$ cat config.mk
export PLATFORM = ihp-sg13g2
export DESIGN_NAME = alu_multicycle
export DESIGN_NICKNAME = d
export VERILOG_FILES = /design/src/rtl/alu_multicycle.sv
export SDC_FILE = /design/constraint.sdc
export NUM_CORES = 1
export LEC_CHECK = 0
export ABC_AREA = 0
export ABC_CLOCK_PERIOD_IN_PS = 7900
export BUFFER_PORTS_ARGS = -buffer_cell sg13g2_buf_2
export CORE_MARGIN = 30
export CORE_UTILIZATION = 63
export CTS_BUF_LIST = sg13g2_buf_4
export DETAILED_ROUTE_END_ITERATION = 16
export GPL_ROUTABILITY_DRIVEN = 0
export GPL_TIMING_DRIVEN = 0
export PLACE_DENSITY = 0.95
export SLEW_MARGIN = 20
export SYNTH_ARGS = -nofsm -noshare
export SYNTH_HDL_FRONTEND = slang
export SYNTH_SLANG_ARGS = --single-unit
export TNS_END_PERCENT = 5
$ cat constraint.sdc
create_clock -name clk -period 7.9 [get_ports clk]
set_input_delay 1.975 -clock clk [delete_from_list [all_inputs] [get_ports clk]]
set_output_delay 1.975 -clock clk [all_outputs]
set_load 0.01 [all_outputs]
$ cat src/rtl/alu_multicycle.sv
// Multi-cycle ALU with valid/ready handshake; iterative MUL/DIV. Optional SRA via ALU_SRA_EN.
// Latency: 1 cycle for single-cycle ops, illegal opcodes and DIV-by-zero; WIDTH+1 for MUL/DIV.
// Backpressure: the result holds in DONE until out_ready; in_ready is low while busy or stalled.
module alu_multicycle #(
  parameter int WIDTH = 32,
  parameter int SHW   = $clog2(WIDTH)
) (
  input  logic             clk,
  input  logic             rst,
  input  logic             in_valid,
  output logic             in_ready,
  input  logic [WIDTH-1:0] rda,
  input  logic [WIDTH-1:0] rdx,
  input  logic [3:0]       alu_decode,
  output logic             out_valid,
  input  logic             out_ready,
  output logic [WIDTH-1:0] result,
  output logic [WIDTH-1:0] Hi,
  output logic [WIDTH-1:0] Lo,
  output logic [WIDTH-1:0] remain,
  output logic             illegal,
  output logic             div_zero
);

  typedef enum logic [1:0] {IDLE, ITER, DONE} state_t;

  localparam logic [3:0] OP_ADD = 4'b0001;
  localparam logic [3:0] OP_SUB = 4'b0010;
  localparam logic [3:0] OP_MUL = 4'b0101;
  localparam logic [3:0] OP_DIV = 4'b0110;
  localparam logic [3:0] OP_OR  = 4'b0111;
  localparam logic [3:0] OP_AND = 4'b1000;
  localparam logic [3:0] OP_XOR = 4'b1001;
  localparam logic [3:0] OP_SLL = 4'b1010;
  localparam logic [3:0] OP_SRL = 4'b1011;
  localparam logic [3:0] OP_SLT = 4'b1100;
`ifdef ALU_SRA_EN
  localparam logic [3:0] OP_SRA = 4'b1101;
`endif
  localparam logic [SHW-1:0] CNT_LAST = {SHW{1'b1}};

  state_t           state, next_state;
  logic [SHW-1:0]   cnt;
  logic             is_div_q;
  logic [WIDTH-1:0] opnd;
  logic [WIDTH-1:0] work_hi, work_lo;

  logic             accept;
  logic [WIDTH-1:0] sc_result;
  logic             sc_illegal, sc_dz, is_iter;
  logic [WIDTH:0]   mul_sum, div_shift, div_diff;
  logic             div_ok;
  logic [WIDTH-1:0] step_hi, step_lo;

  // DONE with out_ready behaves as IDLE so a new request can overlap the result hand-off.
  assign out_valid = (state == DONE);
  assign in_ready  = ((state == IDLE) || (state == DONE)) && (!out_valid || out_ready);
  assign accept    = in_valid && in_ready;

  always_comb begin
    sc_result  = '0;
    sc_illegal = 1'b0;
    sc_dz      = 1'b0;
    is_iter    = 1'b0;
    case (alu_decode)
      OP_ADD: sc_result = rda + rdx;
      OP_SUB: sc_result = rda - rdx;
      OP_MUL: is_iter = 1'b1;
      OP_DIV: begin
        if (rdx == '0) begin
          sc_dz     = 1'b1;
          sc_result = '1;
        end else begin
          is_iter = 1'b1;
        end
      end
      OP_OR:  sc_result = rda | rdx;
      OP_AND: sc_result = rda & rdx;
      OP_XOR: sc_result = rda ^ rdx;
      OP_SLL: sc_result = rda << rdx[SHW-1:0];
      OP_SRL: sc_result = rda >> rdx[SHW-1:0];
      OP_SLT: sc_result = {{(WIDTH-1){1'b0}}, ($signed(rda) < $signed(rdx))};
`ifdef ALU_SRA_EN
      OP_SRA: sc_result = $signed(rda) >>> rdx[SHW-1:0];
`endif
      default: sc_illegal = 1'b1;
    endcase
  end

  // One iteration step: shift-add multiply or restoring divide on {work_hi, work_lo}.
  always_comb begin
    mul_sum   = {1'b0, work_hi} + (work_lo[0] ? {1'b0, opnd} : {(WIDTH+1){1'b0}});
    div_shift = {work_hi, work_lo[WIDTH-1]};
    div_diff  = div_shift - {1'b0, opnd};
    div_ok    = !div_diff[WIDTH];
    step_hi   = work_hi;
    step_lo   = work_lo;
    if (is_div_q) begin
      step_hi = div_ok ? div_diff[WIDTH-1:0] : div_shift[WIDTH-1:0];
      step_lo = {work_lo[WIDTH-2:0], div_ok};
    end else begin
      {step_hi, step_lo} = {mul_sum, work_lo[WIDTH-1:1]};
    end
  end

  always_ff @(posedge clk or posedge rst) begin
    if (rst) state <= IDLE;
    else     state <= next_state;
  end

  always_comb begin
    next_state = state;
    case (state)
      IDLE, DONE: begin
        if (accept)                        next_state = is_iter ? ITER : DONE;
        else if (state == DONE && out_ready) next_state = IDLE;
      end
      ITER:    if (cnt == CNT_LAST) next_state = DONE;
      default: next_state = IDLE;
    endcase
  end

  always_ff @(posedge clk or posedge rst) begin
    if (rst) begin
      cnt      <= '0;
      is_div_q <= 1'b0;
      opnd     <= '0;
      work_hi  <= '0;
      work_lo  <= '0;
      result   <= '0;
      Hi       <= '0;
      Lo       <= '0;
      remain   <= '0;
      illegal  <= 1'b0;
      div_zero <= 1'b0;
    end else if (accept) begin
      cnt      <= '0;
      is_div_q <= (alu_decode == OP_DIV);
      opnd     <= (alu_decode == OP_DIV) ? rdx : rda;
      work_hi  <= '0;
      work_lo  <= (alu_decode == OP_DIV) ? rda : rdx;
      illegal  <= sc_illegal;
      div_zero <= sc_dz;
      if (!is_iter) result <= sc_result;
      if (sc_dz)    remain <= rda;
    end else if (state == ITER) begin
      cnt     <= cnt + SHW'(1);
      work_hi <= step_hi;
      work_lo <= step_lo;
      if (cnt == CNT_LAST) begin
        result <= step_lo;
        if (is_div_q) begin
          remain <= step_hi;
        end else begin
          Hi <= step_hi;
          Lo <= step_lo;
        end
      end
    end
  end

endmodule

==> impl_metrics.toml, run 1 <==
[run_status]
outcome = "complete, no violations"

[layout]
layout-area-overhead-vs-synth_pct = 10.28
final_nets = 4052
antenna_cells_inserted = 0
drive_above_1_share_pct = 8.327

[grt]
groute.usage.overall_pct = 19.00
grt_overflow_total = 0
wire_length_of_the_first_global_routing_pass_um = 221400
antenna_found_initial = 0
grt_pass1_vias = 27682
grt_max_degree = 9

[drt]
top_layer = "Metal5"
first_iter_violations = 4274
wl_um = 156100
metal4_wirelength_um = 35230
drtAntennaViolNets = 0
drtPass1Iterations = 6
route.metal3.wl_um = 60240
avgRoutedWirePerCell_um = 39.05
number_of_vias_per_cell = 7.760
route.detailed.drc = 0
num_vias = 31032
detail_route.wirelength.metal2_um = 56620

[timing]
max-slew-margin-rel_pct = 75.90
setup_total_negative_slack_ps = 0
achievable-frequency_ghz = 0.1958
rsz0062_at_grt = "false"
setup_viol_count_final = 0
drv_fanout = 0
layout_min_cycle_time_ps = 5108
timing.clock.skew_ps = 37.86
min_period_over_period_pct = 64.66
timing_hold_violations_final = 0
final_max_slew_viol_count = 0
worstMarginPinSlew_ps = 604.2
finalHoldWorstSlack_ps = 285.9

[critical_path]
ff2ff_setup_slack_ps = 3480
critPathLaunch = "rdx[10]"
cp_num_cells = 22
crit_slowest_cell = "sg13g2_nor3_1"
r2r_cells = 22
worst_ep_required_time_ps = 8180
worst_r2r_startpoint = "work_lo[0]$_DFFE_PP0P_"
cp_slowest_stage_delay_ps = 510
cp_num_buf_inv = 6
critical_path.cell_chain = "buf_2 > buf_2 > buf_1 > nor2_1 > a221oi_1 > a221oi_1 > buf_1 > a221oi_1 > nor3_1 > or3_1 > buf_2 > a22oi_1 > nor3_1 > a21o_1 > buf_2 > a21o_1 > nand4_1 > a221oi_1 > nor3_1 > xnor2_1 > a221oi_1 > nor2_1"
crit_end = "result[31]$_DFFE_PP0P_"
path_class = "in -> reg"
startpoint_type = "primary input"
end_kind = "register"
crit_top_cell = "sg13g2_a221oi_1"
crit_path_max_fanout = 8
cp_data_arrival_time_ps = 5380
cpLargestDelayFamily = "simple AND/OR/NAND/NOR gates"
regToRegEndpoint = "Hi[3]$_DFFE_PP0P_"

[cts]
cts_resized = 0
cts_made_buffers = 48
tritoncts = "done"
worstSkewPairLatency_ps = 420
cts-root-to-sink-buffers = 3
cts.sinks = 234
clock-root-buffer = "sg13g2_buf_4"
cts_setup_buffers = 0
h_tree_levels = 3
post_cts_hold_fix_bufs = 0
clkSlewWorstSetupHoldPaths_ps = 50

[synthesis]
netlist_instances = 3476
largest_family_of_logic_cells_by_synthesized_area = "simple AND/OR/NAND/NOR gates"
synth_compound_area_share_pct = 23.31
synth_xor_xnor_area_share_pct = 5.844
synth.cell_area_um2 = 42970
synthesis.area_per_instance_um2 = 12.36
synth.area.mux_share_pct = 8.028
yosys_warnings = 1
synth_flop_cell = "sg13g2_dfrbpq_1"
synth_simple_gate_area_share_pct = 25.99
syn-num-nets = 3548
ys_types = 40
yosys_register_bits = 234
yosysSeqAreaShare_pct = 26.68

[floorplanning]
initial_utilization_pct = 63.21
die_h_um = 321.2
floorplan.die_area_um2 = 103100
core_area_um2 = 67980
taps = 0
die_x_um = 321.2
top_level_ports = 204
rows = 69

[power_and_ir_drop]
p_leak_nw = 1581
power_density_nw_per_um2 = 83.46
vdd_drop_max_v = 0.002350

[placement]
place.detailed.hpwl_um = 128200
io_buffers = 149

[run]
max_cap_violations = 0

[hold_path]
min_path_type = "reg -> reg"
[per-stage QoR]
step                setup WS (ps)  utilization (%)  std cells  instance area (um2)  total power, mW
floorplan                    1759                -       3476                42970            2.818
global placement            205.5            65.20       3625                44320            3.229
detailed placement           2574            68.45       3930                46540            3.318
CTS                          2981            69.71       3999                47390            3.858
global route                 2740            69.71       3999                47390            4.056
finish                       2792            69.71       3999                47390            3.955
[logic make-up (layout without fill, tap and decap cells)]
group	count (synthesis)	after routing
and+or+nand+nor	1321	1321
xor gates and xnor gates	173	173
DFF	234	234
muxes	190	190
buffers and inverters	569	1092
AOI/OAI and AO/OA	989	989
[per-layer routing]
layer	track usage, %	vias up
Metal3	26.94	3794
Metal2	42.16	13633
Metal4	8.476	435
Metal1	-	13170
Metal5	0.7665	-
[registers in the layout, indices dropped and copies added (netlist names)]
name,flops
div_zero,1
result,32
remain,32
Hi,32
cnt,5
Lo,32
work_lo,32
illegal,1
is_div_q,1
opnd,32
work_hi,32
state,2
[tightest hold or removal path, delay by kind of cell (launching register included)]
| kind | cells | cell delay (ps) |
|---|---|---|
| AO/OA/AOI/OAI | 1 | 40 |
| flip-flops | 1 | 180 |
| AND/OR/NAND/NOR | 1 | 40 |
[power breakdown]
part           internal, mW  total, mW  switching (mW)
Clock                 0.241      0.561           0.319
Sequential             1.81       1.88          0.0712
Combinational         0.519       1.51           0.994
Total                  2.57       3.95            1.38
[layout make-up]
type	instances	area [um2]
inverter	147	807.4
clock buffer	49	711.2
clock inverter	20	139.7
multi-input combinational	2673	27150
buffer	422	3554
timing repair buffer	454	3565
sequential	234	11460
fill	3186	20590
[cell usage after synthesis, drive strengths merged (62+ instances only)]
cell type    n  area (um2)
nand2      409        2968
xnor2      120        1742
nand3      106       961.6
dfrbpq     234       11460
buf        422        3554
nor2       343        2493
a21o        65       825.6
a22oi       96        1041
nor3       104       965.3
inv        147       807.4
mux2       190        3449
nand2b      80       736.6
o21ai      442        4010
and2        62       562.5
a221oi     113        1640
a21oi      273        2498
[layout by cell type (no fill, tap or decap), types with 16 or more instances in the layout]
| master | instances |
|---|---|
| sg13g2_nor2_1 | 342 |
| sg13g2_and3_1 | 20 |
| sg13g2_buf_2 | 206 |
| sg13g2_buf_4 | 68 |
| sg13g2_nor4_2 | 16 |
| sg13g2_nand2b_1 | 78 |
| sg13g2_nor4_1 | 26 |
| sg13g2_mux2_1 | 189 |
| sg13g2_nand2_1 | 409 |
| sg13g2_a21oi_1 | 269 |
| sg13g2_buf_1 | 637 |
| sg13g2_nand4_1 | 37 |
| sg13g2_xnor2_1 | 120 |
| sg13g2_nand3_1 | 106 |
| sg13g2_dfrbpq_1 | 234 |
| sg13g2_inv_1 | 152 |
| sg13g2_and2_1 | 62 |
| sg13g2_or2_1 | 30 |
| sg13g2_xor2_1 | 53 |
| sg13g2_a22oi_1 | 96 |
| sg13g2_a21o_1 | 65 |
| sg13g2_a221oi_1 | 113 |
| sg13g2_nor3_1 | 101 |
| sg13g2_o21ai_1 | 442 |
| sg13g2_nor2b_1 | 58 |
[worst min path at each step]
stage | depth (start not counted) | start | slack [ps] | end
detailed placement | 2 | Lo[17]$_DFFE_PP0P_ | 280 | Lo[17]$_DFFE_PP0P_
floorplan | 1 | cnt[2]$_DFFE_PP0P_ | 280 | cnt[2]$_DFFE_PP0P_
global placement | 2 | result[5]$_DFFE_PP0P_ | 270 | result[5]$_DFFE_PP0P_
global route | 2 | Lo[25]$_DFFE_PP0P_ | 310 | Lo[25]$_DFFE_PP0P_
finish | 2 | Hi[6]$_DFFE_PP0P_ | 290 | Hi[6]$_DFFE_PP0P_
CTS | 2 | Hi[6]$_DFFE_PP0P_ | 290 | Hi[6]$_DFFE_PP0P_
Note: power is estimated with default switching activity, not from simulation.
==> run 2, diff against run 1 <==
--- a/config.mk
+++ b/config.mk
@@ -6,15 +6,15 @@
 export NUM_CORES = 1
 export LEC_CHECK = 0
 export ABC_AREA = 0
-export ABC_CLOCK_PERIOD_IN_PS = 7900
+export ABC_CLOCK_PERIOD_IN_PS = 4200
 export BUFFER_PORTS_ARGS = -buffer_cell sg13g2_buf_2
 export CORE_MARGIN = 30
-export CORE_UTILIZATION = 63
+export CORE_UTILIZATION = 57
 export CTS_BUF_LIST = sg13g2_buf_4
 export DETAILED_ROUTE_END_ITERATION = 16
 export GPL_ROUTABILITY_DRIVEN = 0
 export GPL_TIMING_DRIVEN = 0
-export PLACE_DENSITY = 0.95
+export PLACE_DENSITY = 0.91
 export SLEW_MARGIN = 20
 export SYNTH_ARGS = -nofsm -noshare
 export SYNTH_HDL_FRONTEND = slang
==> constraint.sdc (replaced) <==
create_clock -name clk -period 4.2 [get_ports clk]
set_input_delay 1.05 -clock clk [delete_from_list [all_inputs] [get_ports clk]]
set_output_delay 1.05 -clock clk [all_outputs]
set_load 0.01 [all_outputs]
==> impl_metrics.toml, run 2 (same netlist as run 1, synthesis figures left out) <==
[run_status]
outcome = "complete, no violations"

[grt]
grt_max_degree = 9
groute.usage.overall_pct = 17.10
wire_length_of_the_first_global_routing_pass_um = 215500
grt_overflow_total = 0
antenna_found_initial = 0
grt_pass1_vias = 27042

[floorplanning]
die_x_um = 334.6
initial_utilization_pct = 57.61
taps = 0
top_level_ports = 204
die_h_um = 334.6
core_area_um2 = 74590
rows = 72
floorplan.die_area_um2 = 111900

[placement]
place_inst = 3928
post-place-ws_ps = -300.3
io_buffers = 149
placement.cell_area_um2 = 46520
place.detailed.hpwl_um = 129000

[timing]
min_period_over_period_pct = 98.64
layout_setup_ws_ps = 56.97
worstMarginPinSlew_ps = 521.8
timing_hold_violations_final = 0
final_max_slew_viol_count = 0
drv_fanout = 0
setup_viol_count_final = 0
layout_min_cycle_time_ps = 4143
rsz0062_at_grt = "false"
achievable-frequency_ghz = 0.2414
timing.clock.skew_ps = 40.21
max-slew-margin-rel_pct = 79.19

[cts]
cts.sinks = 234
clkSlewWorstSetupHoldPaths_ps = 50
tritoncts = "done"
worstSkewPairLatency_ps = 420
cts-root-to-sink-buffers = 3
clock-root-buffer = "sg13g2_buf_4"
cts_made_buffers = 48
h_tree_levels = 3

[drt]
number_of_vias_per_cell = 7.581
drtAntennaViolNets = 0
wl_um = 153700
route.metal3.wl_um = 61760
avgRoutedWirePerCell_um = 38.42
drtPass1Iterations = 6
detail_route.wirelength.metal2_um = 58020
num_vias = 30322
route.detailed.drc = 0
metal4_wirelength_um = 30140
first_iter_violations = 3960

[hold_path]
hold_depth = 2
min_path_type = "reg -> reg"
timing.hold.worst_endpoint = "result[13]$_DFFE_PP0P_"
min_from = "result[13]$_DFFE_PP0P_"

[critical_path]
startpoint_type = "primary input"
ff2ff_setup_slack_ps = 140
path_class = "in -> reg"
worst_r2r_startpoint = "work_lo[0]$_DFFE_PP0P_"
regToRegEndpoint = "remain[3]$_DFFE_PP0P_"
r2r_cells = 22
crit_path_max_fanout = 8
end_kind = "register"
cp_data_arrival_time_ps = 4430
worst_ep_required_time_ps = 4480

[power_and_ir_drop]
vdd_drop_max_v = 0.008252
power_density_nw_per_um2 = 156.2
post-layout-total-power_mw = 7.403
p_leak_nw = 1961

[layout]
final_std_cells_w_o_fill = 4000
mostFrequentLayoutCell = "sg13g2_buf_1"
final_nets = 4052
layout-area-overhead-vs-synth_pct = 10.34
finish.instance_area_um2 = 47410
layout_common_cells = "631 x sg13g2_buf_1, 442 x sg13g2_o21ai_1, 409 x sg13g2_nand2_1, 342 x sg13g2_nor2_1, 269 x sg13g2_a21oi_1"
antenna_cells_inserted = 0
drive_above_1_share_pct = 8.450

[run]
max_cap_violations = 0
[run 2: worst max path at each step]
stage	startpoint	slack, ps	cells after the start	to
floorplan	rda[15]	810	22	result[31]$_DFFE_PP0P_
global placement	rdx[10]	-90	21	result[31]$_DFFE_PP0P_
detailed placement	rda[15]	-300	23	result[31]$_DFFE_PP0P_
CTS	work_lo[0]$_DFFE_PP0P_	80	22	remain[3]$_DFFE_PP0P_
global route	rdx[15]	1	24	result[31]$_DFFE_PP0P_
finish	rdx[5]	60	21	result[31]$_DFFE_PP0P_
[run 2: area by class of cell]
type	instances	area (um2)
plain buffers	422	3554
clock buffers	49	711.2
clock inverters	21	139.7
fillers	3883	27180
inverters	147	809.2
multi-input cells	2673	27150
flip-flops and latches	234	11460
repair buffers	454	3582
[run 2: where the power goes]
group / total [mW] / switching, mW / internal [mW]
clock network: 1.04 / 0.587 / 0.452
registers: 3.53 / 0.126 / 3.40
logic: 2.83 / 1.85 / 0.980
total: 7.40 / 2.57 / 4.84
[run 2: critical path: stages]
cell	delay (ps)
sg13g2_buf_2	60
sg13g2_buf_2	100
sg13g2_buf_1	200
sg13g2_nand2b_1	110
sg13g2_a221oi_1	170
sg13g2_nand4_1	240
sg13g2_a21oi_1	470
sg13g2_o21ai_1	170
sg13g2_a221oi_1	160
sg13g2_buf_2	110
sg13g2_buf_1	150
sg13g2_nor3_1	80
sg13g2_nor4_1	170
sg13g2_nand4_1	210
sg13g2_buf_1	160
sg13g2_a221oi_1	180
sg13g2_o21ai_1	140
sg13g2_nand3_1	70
sg13g2_xnor2_1	80
sg13g2_a221oi_1	260
sg13g2_nor2_1	80
[run 2: timing repair]
action                                  in CTS  in global routing
hold buffers                                 0                  0
endpoints found under the setup margin       1                 10
hold endpoints to repair                     0                  0
setup buffers                                0                  2
pin swaps                                    0                  1
resized for setup                            1                  5
[run 2: per-layer routing]
| layer | share of wire, % | GRT usage (%) | vias to the layer above |
|---|---|---|---|
| Metal5 | 2.5 | 0.7297 | - |
| Metal2 | 38 | 38.10 | 13538 |
| Metal1 | - | - | 13165 |
| Metal4 | 20 | 6.268 | 342 |
| Metal3 | 40 | 25.19 | 3277 |
[run 2: through the flow]
stage	util, %	hold slack (ps)	setup TNS (ps)
finish	63.56	286.6	0
global route	63.56	299.1	0
CTS	63.51	288.0	0
detailed placement	62.37	274.3	-1141
global placement	59.42	271.7	-89.76
floorplan	-	281.1	0
==> run 3, diff against run 2 <==
--- a/config.mk
+++ b/config.mk
@@ -5,7 +5,7 @@
 export SDC_FILE = /design/constraint.sdc
 export NUM_CORES = 1
 export LEC_CHECK = 0
-export ABC_AREA = 0
+export ABC_AREA = 1
 export ABC_CLOCK_PERIOD_IN_PS = 4200
 export BUFFER_PORTS_ARGS = -buffer_cell sg13g2_buf_2
 export CORE_MARGIN = 30
==> impl_metrics.toml, run 3 <==
[layout]
layout-area-overhead-vs-synth_pct = 10.87
drive_above_1_share_pct = 12.32
mostFrequentLayoutCell = "sg13g2_nand2_1"
layout_common_cells = "638 x sg13g2_nand2_1, 408 x sg13g2_buf_1, 362 x sg13g2_inv_1, 352 x sg13g2_a21oi_1, 263 x sg13g2_nor2_1"
antenna_cells_inserted = 0
fill_cells = 3649
final_nets = 3845

[synthesis]
ys_types = 37
synth_most_common_cell = "sg13g2_nand2_1"
netlist.area_leader.share_pct = 29.18
synth_simple_gate_area_share_pct = 31.68
synth.cell_area_um2 = 39290
synth.area.mux_share_pct = 3.160
syn-num-nets = 3394
yosys_register_bits = 234
netlist_instances = 3322
largest_family_of_logic_cells_by_synthesized_area = "simple AND/OR/NAND/NOR gates"
yosys-top-cells-area = "sg13g2_dfrbpq_1 29%, sg13g2_nand2_1 12%, sg13g2_a21oi_1 8.2%"
synth_flop_cell = "sg13g2_dfrbpq_1"
synth_common_cells = "643 x sg13g2_nand2_1, 356 x sg13g2_a21oi_1, 352 x sg13g2_inv_1"
synth_xor_xnor_area_share_pct = 1.774
synthesis.area_per_instance_um2 = 11.83
yosysSeqAreaShare_pct = 29.18
synth_compound_area_share_pct = 19.49
yosys.area.top_type = "sg13g2_dfrbpq_1"
yosys_warnings = 1

[timing]
drv_fanout = 0
setup_viol_count_final = 1
max-slew-margin-rel_pct = 81.27
rsz0062_at_grt = "true"
finalHoldWorstSlack_ps = 295.7
timing.clock.skew_ps = 34.92
final_max_slew_viol_count = 0
achievable-frequency_ghz = 0.2339
layout_setup_ws_ps = -74.77
timing_hold_violations_final = 0
layout_min_cycle_time_ps = 4275
worstMarginPinSlew_ps = 469.6
min_period_over_period_pct = 101.8

[drt]
route.metal3.wl_um = 55610
drtAntennaViolNets = 0
wl_um = 132800
first_iter_violations = 3174
drtPass1Iterations = 6
detail_route.wirelength.metal2_um = 49460
metal4_wirelength_um = 24520
route.detailed.drc = 0
number_of_vias_per_cell = 7.061
num_vias = 26824
avgRoutedWirePerCell_um = 34.95

[floorplanning]
rows = 69
die_h_um = 322.5
die_x_um = 322.5
floorplan.die_area_um2 = 104000
initial_utilization_pct = 57.47
top_level_ports = 204
core_area_um2 = 68360
taps = 0

[run_status]
outcome = "complete, but fails checks"
failed_checks = "setup timing"

[cts]
cts-root-to-sink-buffers = 3
clkSlewWorstSetupHoldPaths_ps = 50
cts_made_buffers = 52
tritoncts = "done"
h_tree_levels = 3
clock-root-buffer = "sg13g2_buf_4"
worstSkewPairLatency_ps = 430
cts.sinks = 234
post_cts_hold_fix_bufs = 0

[critical_path]
crit_top_cell = "sg13g2_buf_1"
path_class = "in -> reg"
cp_data_arrival_time_ps = 4570
cp_slowest_stage_delay_ps = 260
crit_slowest_cell = "sg13g2_nand3_1"
crit_path_max_fanout = 8
worst_ep_required_time_ps = 4490
startpoint_type = "primary input"
end_kind = "register"

[power_and_ir_drop]
vdd_drop_max_v = 0.008041
power_density_nw_per_um2 = 217.6
post-layout-total-power_mw = 9.478
p_leak_nw = 1810

[run]
max_cap_violations = 0

[placement]
post-place-ws_ps = -569.2
io_buffers = 136
place.detailed.hpwl_um = 109400

[grt]
groute.usage.overall_pct = 15.92
antenna_found_initial = 0
wire_length_of_the_first_global_routing_pass_um = 185300
grt_pass1_vias = 24005
grt_max_degree = 9
grt_overflow_total = 0

[hold_path]
min_path_type = "reg -> reg"
## run 3: changes by cell type after synthesis, moves of 98 or more
cell / previous run / this run
sg13g2_mux2_1: 189 / 64
sg13g2_buf_1: 332 / 155
sg13g2_o21ai_1: 442 / 261
sg13g2_nand2_1: 409 / 643
sg13g2_nand3_1: 106 / 210
sg13g2_a221oi_1: 113 / 15
sg13g2_inv_1: 143 / 352
## run 3: kinds of logic (layout without fill, tap and decap cells)
group           after synthesis  in the layout
compound gates              799            799
simple gates               1516           1516
xor+xnor                     48             48
buf+inv                     657           1134
mux                          68             68
flops                       234            234
## run 3: metal layers
| layer | vias up | global-route usage [%] | part of all wire [%] |
|---|---|---|---|
| Metal4 | 306 | 5.341 | 18 |
| Metal1 | 12024 | - | - |
| Metal3 | 2630 | 24.88 | 42 |
| Metal2 | 11864 | 34.17 | 37 |
| Metal5 | - | 0.6575 | 2.4 |
## run 3: cell type report
| class | count | area (um2) | area share [%] |
|---|---|---|---|
| Timing Repair Buffer | 397 | 3221 | 7.394 |
| Buffer | 261 | 3509 | 8.056 |
| Inverter | 396 | 2281 | 5.236 |
| Sequential cell | 234 | 11460 | 26.32 |
| Clock buffer | 57 | 827.4 | 1.900 |
| Clock inverter | 23 | 157.9 | 0.3624 |
| Multi-Input combinational cell | 2431 | 22100 | 50.73 |
## run 3: final timing paths
check	to	slack (ps)	start	cells past startpoint
min in group asynchronous	work_hi[31]$_DFFE_PP0P_	1270	rst	4
max reg2reg	work_hi[7]$_DFFE_PP0P_	330	work_hi[1]$_DFFE_PP0P_	43
min	Lo[24]$_DFFE_PP0P_	300	Lo[24]$_DFFE_PP0P_	2
min reg2reg	Lo[24]$_DFFE_PP0P_	300	Lo[24]$_DFFE_PP0P_	2
max in group asynchronous	work_lo[15]$_DFFE_PP0P_	1990	rst	7
max	result[11]$_DFFE_PP0P_	-70	rdx[1]	41
## run 3: worst max-delay path, delay by kind of cell
family / cells / cell delay (ps)
and+or+nand+nor: 12 / 1340
xor gates and xnor gates: 1 / 110
buffers and inverters: 24 / 1680
AOI/OAI and AO/OA: 4 / 390
## run 3: power breakdown
group	internal, mW	total [mW]	switching (mW)
sequential	3.79	4.02	0.233
combinational	1.61	4.32	2.70
clock	0.523	1.14	0.615
total	5.93	9.48	3.55
## run 3: repair_timing
| item | 4_1_cts | 5_1_grt |
|---|---|---|
| gates resized for setup | 2 | 27 |
| setup buffers | 0 | 55 |
| setup endpoints to repair | 7 | 54 |
| pin swaps | 0 | 10 |
## run 3: through the flow
step	util, %	cells	cell area (um2)	setup TNS, ps
6_report	63.72	3799	43560	-74.77
3_3_place_gp	59.28	3458	40520	-613.9
5_1_grt	63.72	3799	43560	-337.3
4_1_cts	62.92	3745	43010	0
2_1_floorplan	-	3322	39290	0
3_5_place_dp	61.48	3665	42020	-5840
